### src/rtl/cpu_types_pkg.sv
// cpu_types_pkg: shared ALU op, opcode/funct constants and issue-control types
package cpu_types_pkg;

    typedef enum logic [3:0] {
        ALU_SLL  = 4'd0,
        ALU_SRL  = 4'd1,
        ALU_ADD  = 4'd2,
        ALU_SUB  = 4'd3,
        ALU_AND  = 4'd4,
        ALU_OR   = 4'd5,
        ALU_XOR  = 4'd6,
        ALU_NOR  = 4'd7,
        ALU_SLT  = 4'd8,
        ALU_SLTU = 4'd9
    } aluop_t;

    localparam logic [5:0] OP_RTYPE = 6'h00;
    localparam logic [5:0] OP_BEQ   = 6'h04;
    localparam logic [5:0] OP_BNE   = 6'h05;
    localparam logic [5:0] OP_ADDI  = 6'h08;
    localparam logic [5:0] OP_ADDIU = 6'h09;
    localparam logic [5:0] OP_SLTI  = 6'h0A;
    localparam logic [5:0] OP_SLTIU = 6'h0B;
    localparam logic [5:0] OP_ANDI  = 6'h0C;
    localparam logic [5:0] OP_ORI   = 6'h0D;
    localparam logic [5:0] OP_XORI  = 6'h0E;
    localparam logic [5:0] OP_LUI   = 6'h0F;

    localparam logic [5:0] FN_SLL  = 6'h00;
    localparam logic [5:0] FN_SRL  = 6'h02;
    localparam logic [5:0] FN_ADD  = 6'h20;
    localparam logic [5:0] FN_ADDU = 6'h21;
    localparam logic [5:0] FN_SUB  = 6'h22;
    localparam logic [5:0] FN_SUBU = 6'h23;
    localparam logic [5:0] FN_AND  = 6'h24;
    localparam logic [5:0] FN_OR   = 6'h25;
    localparam logic [5:0] FN_XOR  = 6'h26;
    localparam logic [5:0] FN_NOR  = 6'h27;
    localparam logic [5:0] FN_SLT  = 6'h2A;
    localparam logic [5:0] FN_SLTU = 6'h2B;

    typedef enum logic [1:0] {
        ST_IDLE = 2'd0,
        ST_EXEC = 2'd1,
        ST_RESP = 2'd2
    } state_t;

    // Everything the issue stage needs to remember about one decoded instruction
    typedef struct packed {
        aluop_t      aluop;
        logic [31:0] a;
        logic [31:0] b;
        logic [4:0]  wsel;
        logic        wen;
        logic        br;
        logic        bne;
        logic        ovf_chk;
        logic        illegal;
    } dec_t;

endpackage

### src/rtl/alu_decode.sv
// alu_decode: combinational MIPS decode to ALU op, operands, destination and illegal flag
module alu_decode
    import cpu_types_pkg::*;
(
    input  logic [31:0] instr,
    input  logic [31:0] rs_data,
    input  logic [31:0] rt_data,
    output dec_t        dec
);

    logic [5:0]  opcode;
    logic [5:0]  funct;
    logic [31:0] imm_s;
    logic [31:0] imm_z;
    logic        unused_rs;

    assign opcode    = instr[31:26];
    assign funct     = instr[5:0];
    assign imm_s     = {{16{instr[15]}}, instr[15:0]};
    assign imm_z     = {16'd0, instr[15:0]};
    assign unused_rs = ^instr[25:21];

    // Decode; illegal encodings collapse to an all-zero record with only illegal set
    always_comb begin
        dec         = '0;
        dec.a       = rs_data;
        dec.b       = rt_data;
        dec.illegal = 1'b0;
        case (opcode)
            OP_RTYPE: begin
                dec.wsel = instr[15:11];
                case (funct)
                    FN_SLL:  begin dec.aluop = ALU_SLL; dec.a = {27'd0, instr[10:6]}; end
                    FN_SRL:  begin dec.aluop = ALU_SRL; dec.a = {27'd0, instr[10:6]}; end
                    FN_ADD:  begin dec.aluop = ALU_ADD; dec.ovf_chk = 1'b1; end
                    FN_ADDU: dec.aluop = ALU_ADD;
                    FN_SUB:  begin dec.aluop = ALU_SUB; dec.ovf_chk = 1'b1; end
                    FN_SUBU: dec.aluop = ALU_SUB;
                    FN_AND:  dec.aluop = ALU_AND;
                    FN_OR:   dec.aluop = ALU_OR;
                    FN_XOR:  dec.aluop = ALU_XOR;
                    FN_NOR:  dec.aluop = ALU_NOR;
                    FN_SLT:  dec.aluop = ALU_SLT;
                    FN_SLTU: dec.aluop = ALU_SLTU;
                    default: dec.illegal = 1'b1;
                endcase
            end
            OP_ADDI:  begin dec.aluop = ALU_ADD;  dec.b = imm_s; dec.wsel = instr[20:16]; dec.ovf_chk = 1'b1; end
            OP_ADDIU: begin dec.aluop = ALU_ADD;  dec.b = imm_s; dec.wsel = instr[20:16]; end
            OP_SLTI:  begin dec.aluop = ALU_SLT;  dec.b = imm_s; dec.wsel = instr[20:16]; end
            OP_SLTIU: begin dec.aluop = ALU_SLTU; dec.b = imm_s; dec.wsel = instr[20:16]; end
            OP_ANDI:  begin dec.aluop = ALU_AND;  dec.b = imm_z; dec.wsel = instr[20:16]; end
            OP_ORI:   begin dec.aluop = ALU_OR;   dec.b = imm_z; dec.wsel = instr[20:16]; end
            OP_XORI:  begin dec.aluop = ALU_XOR;  dec.b = imm_z; dec.wsel = instr[20:16]; end
            OP_LUI:   begin dec.aluop = ALU_SLL;  dec.a = 32'd16; dec.b = imm_z; dec.wsel = instr[20:16]; end
            OP_BEQ, OP_BNE: begin
                dec.aluop = ALU_SUB;
                dec.br    = 1'b1;
                dec.bne   = (opcode == OP_BNE);
            end
            default: dec.illegal = 1'b1;
        endcase
        if (dec.illegal) begin
            dec         = '0;
            dec.illegal = 1'b1;
        end
        dec.wen = |dec.wsel;
    end

endmodule

### src/rtl/alu_issue_ctrl.sv
// alu_issue_ctrl: issues one MIPS ALU instruction to an external ALU and returns its response.
// Build option ALU_OVF_TRAP_EN: trap (and suppress the write of) signed-overflowing ADD/SUB/ADDI.
module alu_issue_ctrl
    import cpu_types_pkg::*;
(
    input  logic        CLK,
    input  logic        nRST,
    input  logic        req_valid,
    output logic        req_ready,
    input  logic [31:0] instr,
    input  logic [31:0] rs_data,
    input  logic [31:0] rt_data,
    output aluop_t      aluop,
    output logic [31:0] port_a,
    output logic [31:0] port_b,
    input  logic [31:0] alu_out,
    input  logic        alu_zero,
    input  logic        alu_negative,
    input  logic        alu_overflow,
    output logic        rsp_valid,
    input  logic        rsp_ready,
    output logic [31:0] rsp_result,
    output logic [4:0]  rsp_wsel,
    output logic        rsp_wen,
    output logic        rsp_branch_taken,
    output logic        rsp_illegal,
    output logic        rsp_ovf_trap
);

    dec_t   dec;
    dec_t   dec_q;
    state_t state;
    state_t state_n;
    logic   accept;
    logic   trap;
    logic   unused_in;

    alu_decode u_decode (
        .instr   (instr),
        .rs_data (rs_data),
        .rt_data (rt_data),
        .dec     (dec)
    );

    assign req_ready = (state == ST_IDLE) | ((state == ST_RESP) & rsp_ready);
    assign accept    = req_valid & req_ready;
    assign rsp_valid = (state == ST_RESP);
    assign aluop     = dec_q.aluop;
    assign port_a    = dec_q.a;
    assign port_b    = dec_q.b;
    assign unused_in = alu_negative ^ alu_overflow ^ dec_q.ovf_chk;

`ifdef ALU_OVF_TRAP_EN
    assign trap = dec_q.ovf_chk & alu_overflow;
`else
    assign trap = 1'b0;
`endif

    // State register
    always_ff @(posedge CLK or negedge nRST) begin
        if (!nRST) state <= ST_IDLE;
        else       state <= state_n;
    end

    // Next state: EXEC always lasts one cycle; RESP holds until the consumer takes it
    always_comb begin
        state_n = (state == ST_EXEC)                ? ST_RESP :
                  accept                            ? ST_EXEC :
                  ((state == ST_RESP) & ~rsp_ready) ? ST_RESP : ST_IDLE;
    end

    // Decoded instruction and ALU operands, held from one accept to the next
    always_ff @(posedge CLK or negedge nRST) begin
        if (!nRST)       dec_q <= '0;
        else if (accept) dec_q <= dec;
    end

    // Response capture in EXEC; untouched in RESP so the outputs stay stable under stall
    always_ff @(posedge CLK or negedge nRST) begin
        if (!nRST) begin
            rsp_result       <= '0;
            rsp_wsel         <= '0;
            rsp_wen          <= 1'b0;
            rsp_branch_taken <= 1'b0;
            rsp_illegal      <= 1'b0;
            rsp_ovf_trap     <= 1'b0;
        end else if (state == ST_EXEC) begin
            rsp_result       <= dec_q.illegal ? 32'd0 : alu_out;
            rsp_wsel         <= dec_q.wsel;
            rsp_wen          <= dec_q.wen & ~trap;
            rsp_branch_taken <= dec_q.br & (alu_zero ^ dec_q.bne);
            rsp_illegal      <= dec_q.illegal;
            rsp_ovf_trap     <= trap;
        end
    end

endmodule

### config.mk
export PLATFORM = asap7
export DESIGN_NAME = alu_issue_ctrl
export DESIGN_NICKNAME = d
export VERILOG_FILES = /design/src/rtl/cpu_types_pkg.sv /design/src/rtl/alu_decode.sv /design/src/rtl/alu_issue_ctrl.sv
export SDC_FILE = /design/constraint.sdc
export NUM_CORES = 1
export LEC_CHECK = 0
export BUFFER_PORTS_ARGS = -buffer_cell BUFx3_ASAP7_75t_R
export CAP_MARGIN = 25
export CORE_ASPECT_RATIO = 0.5
export CORE_UTILIZATION = 40
export CORNER = TC
export CTS_CLUSTER_DIAMETER = 10
export CTS_CLUSTER_SIZE = 25
export DETAILED_ROUTE_END_ITERATION = 8
export PLACE_DENSITY = 0.67
export SKIP_LAST_GASP = 1
export SLEW_MARGIN = 20
export SYNTH_ARGS = -nofsm -noshare
export SYNTH_HDL_FRONTEND = slang
export SYNTH_HIERARCHICAL = 1
export SYNTH_MINIMUM_KEEP_SIZE = 0
export SYNTH_SLANG_ARGS = --single-unit
### constraint.sdc
# times in ps, capacitances in fF
create_clock -name CLK -period 340 [get_ports CLK]
set_input_delay 51 -clock CLK [delete_from_list [all_inputs] [get_ports CLK]]
set_output_delay 51 -clock CLK [all_outputs]
set_load 3 [all_outputs]
==> results of run 1 <==
[repair_timing]
action                                 CTS  global route
hold buffers                             4             0
gates resized for setup                  0             0
endpoints found under the hold margin   26             0
[cell type report]
| class | instances | area (um2) | area share (%) |
|---|---|---|---|
| Tie cell | 120 | 5.25 | 4.02 |
| Tap cell | 84 | 2.45 | 1.88 |
| Timing Repair Buffer | 262 | 23.2 | 17.8 |
| Clock inverter | 4 | 0.321 | 0.246 |
| Multi-Input combinational cell | 425 | 41.9 | 32.1 |
| Inverter | 121 | 5.29 | 4.05 |
| Sequential cell | 119 | 45.1 | 34.6 |
| Clock buffer | 28 | 6.97 | 5.34 |
[metal layers]
layer,vias up,track usage (%)
M7,-,0
M6,0,0
M5,4,5.39
M4,206,3.12
M3,527,17.3
M2,4298,19.9
M1,2989,-
[worst paths after layout]
path	start	slack (ps)	depth (start not counted)	endpoint
setup / recovery	state[1]	22	3	req_ready
hold / removal	alu_out[10]	8	3	rsp_result[10]
setup reg to reg	state[0]	63	4	dec_q[5]
hold reg to reg	rsp_wsel[2]	58	1	rsp_wsel[2]
max in group asynchronous	nRST	237	4	rsp_result[30]
min in group asynchronous	nRST	9	3	rsp_result[23]
[power breakdown]
part	internal [mW]	switching (mW)	total, mW
logic	0.232	0.277	0.510
registers	0.407	0.0387	0.445
clock network	0.427	0.200	0.627
total	1.07	0.516	1.58
[worst reg2reg max path: cells and delay by family, from the launching register on]
family,cells,stage delay [ps]
DFF,1,63
buffers and inverters,1,35
and+or+nand+nor,1,80
AOI/OAI and AO/OA,2,79
[flip-flops by register name (all words and copies together), names as in the netlist, 2 cells and up]
register    flops
rsp_wsel        5
aluop           4
rsp_result     32
state           2
port_a         32
dec_q           9
port_b         32
[layout by cell type, fill, tap and decap left out, types with 7 or more instances in the layout]
| cell | count |
|---|---|
| AO21x2 | 71 |
| AO21x1 | 75 |
| AND3x2 | 39 |
| OA211x2 | 39 |
| AND4x1 | 35 |
| INVx1 | 121 |
| BUFx3 | 252 |
| NOR2x1 | 85 |
| TIEHIx1 | 119 |
| OA21x2 | 7 |
| BUFx16f | 16 |
| AND3x1 | 26 |
| BUFx2 | 8 |
| AND2x2 | 8 |
| DFFASRHQNx1 | 119 |
==> run metrics, run 1 <==
Tcrit/Tclk final 93.7%; WL M3 1130 um; startpoint types flip-flop; DRC errors left 0; Syn Area/Cell 0.131 um2; first-pass GRT wire length 3920 um; worst slack, placed 18.9 ps; outcome finished, final reports clean; Hold Slack 7.72 ps; crit end category primary output; Critical Path Max Stage Delay 64 ps; worst path bufs/invs 2; average routed wire per standard cell 2.17 um; WS Path Type flip-flop to primary output; die height 13.4 um; Worst Hold Class input port to flip-flop; Max Freq 3140 MHz; nets@finish 1201; post-layout min period 318 ps; Post-Syn Area 104 um2; CP most frequent cell BUFx3; Max Clock Skew 5.52 ps; initial core utilization 40.4%; Arr. time, crit path 267 ps; gpl congestion 0.542; M2 wire length 922 um; Critical Path, Cell by Cell BUFx3 -> OA21x2 -> BUFx3; GRT Resource Usage Total 9.23%; Max Slew Vio Count 0; peak supply drop 6.07 mV; placed wire-length estimate 1860 um; # IOs 246; RSZ-0062 raised after global routing no; CTS tree built; # rows 42; P per Cell Area 12100 nW/um2; total core area 258 um2; Final Hold Viols 0; M4 WL 230 um; vias in the first global route 7684; setup TNS 0 ps; largest net degree at the start of global routing 76; synthesis-to-finish area growth 25.0%; Slew HR 42.5%; Crit path required time 289 ps; initial DRC count 209; fin area 131 um2; Max Root-Sink Buffers 2; Slowest-stage cell, CP DFFASRHQNx1; crit path max fanout 43; drt pass-1 iters 4; CTS buffer count 17; Finished Core Util 50.5%; CTS Sinks 119; Diodes inserted 0; worst skew pair latency 77 ps; Yosys warnings 33; die width 24.8 um; endpoints failing setup 0; Root Buffer BUFx8; total power 1.58 mW; via count 8024; Worst Tran Pin Value 184 ps; vias per cell 6.90; CTS H-Tree Depth 4; grt ovf 0; share of cells above drive strength 1 43.6%; post-route insts no fill 1163; Pleak 112 nW; Post-DP Area 123 um2; max cap viols 0; dpl cells 1127; Post-CTS Setup Bufs 0; number of port buffers 237; Routed Antenna Nets 0; Filler Cells Inserted 1394; WL final 2530 um; CP delay by family, top buffers and inverters; die area 334 um2; final worst setup slack 21.5 ps; Clock transition at path regs 12 ps; Gate Count Post-Synth 798
No activity file was read; power rests on OpenSTA's default activity.
==> run 2, diff against run 1 <==
--- a/config.mk
+++ b/config.mk
@@ -13,7 +13,7 @@
 export CTS_CLUSTER_DIAMETER = 10
 export CTS_CLUSTER_SIZE = 25
 export DETAILED_ROUTE_END_ITERATION = 8
-export PLACE_DENSITY = 0.67
+export PLACE_DENSITY = 0.65
 export SKIP_LAST_GASP = 1
 export SLEW_MARGIN = 20
 export SYNTH_ARGS = -nofsm -noshare
==> run 2 against run 1 <==
  * Clock power is 4.6% lower
  * Register-to-register slack lost 13 ps
  * Maximum frequency grew 0.49%
  * Largest power group unchanged
  * Critical path depth rose by 1
  * First-iteration DRC count increased by 0.48%
  * Final cell count shrank 0.34%
  * Core utilization fell by 0.17 points
  * Worst hold slack got worse by 2.8 ps
  * Sequential share of layout area is 0.12 points higher
==> run metrics, run 2 (synthesis gave the netlist of run 1 again) <==
commonest non-fill, non-tap cell in the layout BUFx3; setup TNS 0 ps (unchanged); number of port buffers 237 (unchanged); RSZ-0062 raised after global routing no; via count 7920 (-1.3%); GRT Resource Usage Total 9.34% (+0.11 points); endpoints failing setup 0 (unchanged); P per Cell Area 11900 nW/um2 (-1.6%); CTS tree built; CP delay by family, top buffers and inverters; Worst Tran Pin Value 221 ps (+36.7 ps); Routed Antenna Nets 0 (unchanged); synthesis-to-finish area growth 24.6%; Tcrit/Tclk final 93.2% (-0.46 points); Crit path required time 289 ps (about the same); post-layout min period 317 ps (-1.55 ps); crit path max fanout 42 (-2.3%); CTS H-Tree Depth 4 (unchanged); # IOs 246 (unchanged); DRC errors left 0 (unchanged); Slowest-stage cell, CP DFFASRHQNx1; Critical Path Max Stage Delay 63 ps (about the same); Finished Core Util 50.3% (-0.17 points); # rows 42 (unchanged); CTS Sinks 119 (unchanged); WL final 2540 um (+0.32%); Slew HR 31.1% (-11 points); post-cts resize count 0 (unchanged); peak supply drop 7.21 mV (+19%); Max Clock Skew 6.80 ps (+1.29 ps); Max Slew Vio Count 0 (unchanged); gpl congestion 0.549 (+1.3%); Clock transition at path regs 12 ps (about the same); placed wire-length estimate 1830 um (-1.5%); initial core utilization 40.4% (unchanged); largest net degree at the start of global routing 105 (+38%); Final Hold Viols 0 (unchanged); die width 24.8 um (unchanged); WS Path Type flip-flop to primary output; max cap viols 0 (unchanged); Critical Path, Cell by Cell INVx1 -> BUFx3 -> NOR2x1 -> BUFx3; worst path bufs/invs 3 (+1); startpoint types flip-flop; crit end category primary output; Max Root-Sink Buffers 2 (unchanged); Max Freq 3160 MHz (+0.49%); grt ovf 0 (unchanged); Diodes inserted 0 (unchanged); Arr. time, crit path 266 ps (-2 ps); drt pass-1 iters 4 (unchanged); initial DRC count 210 (+0.48%); CP most frequent cell BUFx3; most frequent cells in the layout BUFx3 (250), INVx1 (121), DFFASRHQNx1 (119), TIEHIx1 (119), NOR2x1 (85); Root Buffer BUFx8; first-pass GRT wire length 3910 um (-0.23%); nets@finish 1199 (-0.17%); worst skew pair latency 78 ps (about the same); vias per cell 6.83 (-0.96%); outcome finished, final reports clean; CTS buffer count 17 (unchanged); vias in the first global route 7509 (-2.3%); die height 13.4 um (unchanged); Worst Hold Class input port to flip-flop; die area 334 um2 (unchanged); Pleak 111 nW (-0.48%); share of cells above drive strength 1 43.3% (-0.21 points); average routed wire per standard cell 2.19 um (+0.66%); total core area 258 um2 (unchanged)
[run 2: changes by cell type in the layout (fill, tap and decap cells not counted), sizes merged]
cell	change
INV	+2
BUF	-6
[run 2: routing by layer]
| metal | GRT usage, % | wire length (um) | up-vias |
|---|---|---|---|
| M7 | 0 | 0 | - |
| M6 | 0 | 0 | 0 |
| M5 | 6.22 | 265 | 0 |
| M4 | 3.24 | 224 | 210 |
| M3 | 16.6 | 1110 | 511 |
| M2 | 20.5 | 935 | 4216 |
| M1 | - | - | 2983 |
[run 2: repair_timing]
item                                   4_1_cts  5_1_grt
endpoints found under the hold margin       15        0
hold buffers                                 3        0
setup buffers                                0        0
[run 2: final cells by class]
cell class,count,area (um2)
clock buffers,24,6.42
clock inverters,6,0.467
fillers,1419,128
inverters,121,5.29
multi-input cells,425,41.9
flip-flops and latches,119,45.1
well taps,84,2.45
tie cells,120,5.25
repair buffers,260,23.2
[run 2: worst paths after layout]
check | from | end | slack, ps | cells after the start
max | state[0] | rsp_valid | 23 | 4
min | alu_out[11] | rsp_result[11] | 5 | 3
max reg2reg | state[0] | port_a[22] | 50 | 4
min reg2reg | rsp_wsel[4] | rsp_wsel[4] | 58 | 1
max in group asynchronous | nRST | port_a[31] | 274 | 3
min in group asynchronous | nRST | port_a[27] | 12 | 3
[run 2: metrics by stage]
stage,cells,instance area (um2),hold slack [ps],power [mW],worst slack [ps]
floorplan,916,110,29.8,0.820,51.1
global placement,1126,123,55.2,0.956,-6.31
detailed placement,1126,123,55.3,0.960,-7.44
CTS,1159,130,3.27,1.56,19.0
global route,1159,130,0.0791,1.61,8.97
finish,1159,130,4.88,1.55,23.1
[run 2: worst register-to-register path, delay by kind of cell (launching register included)]
family	cells	stage delay (ps)
flops	1	63
compound gates	2	75
simple gates	1	93
buf+inv	1	39
[run 2: where the power goes]
part	total (mW)	leakage, nW	switching (mW)	internal (mW)
registers	0.446	18.1	0.0390	0.407
logic	0.508	82.6	0.275	0.233
clock network	0.598	10.5	0.198	0.400
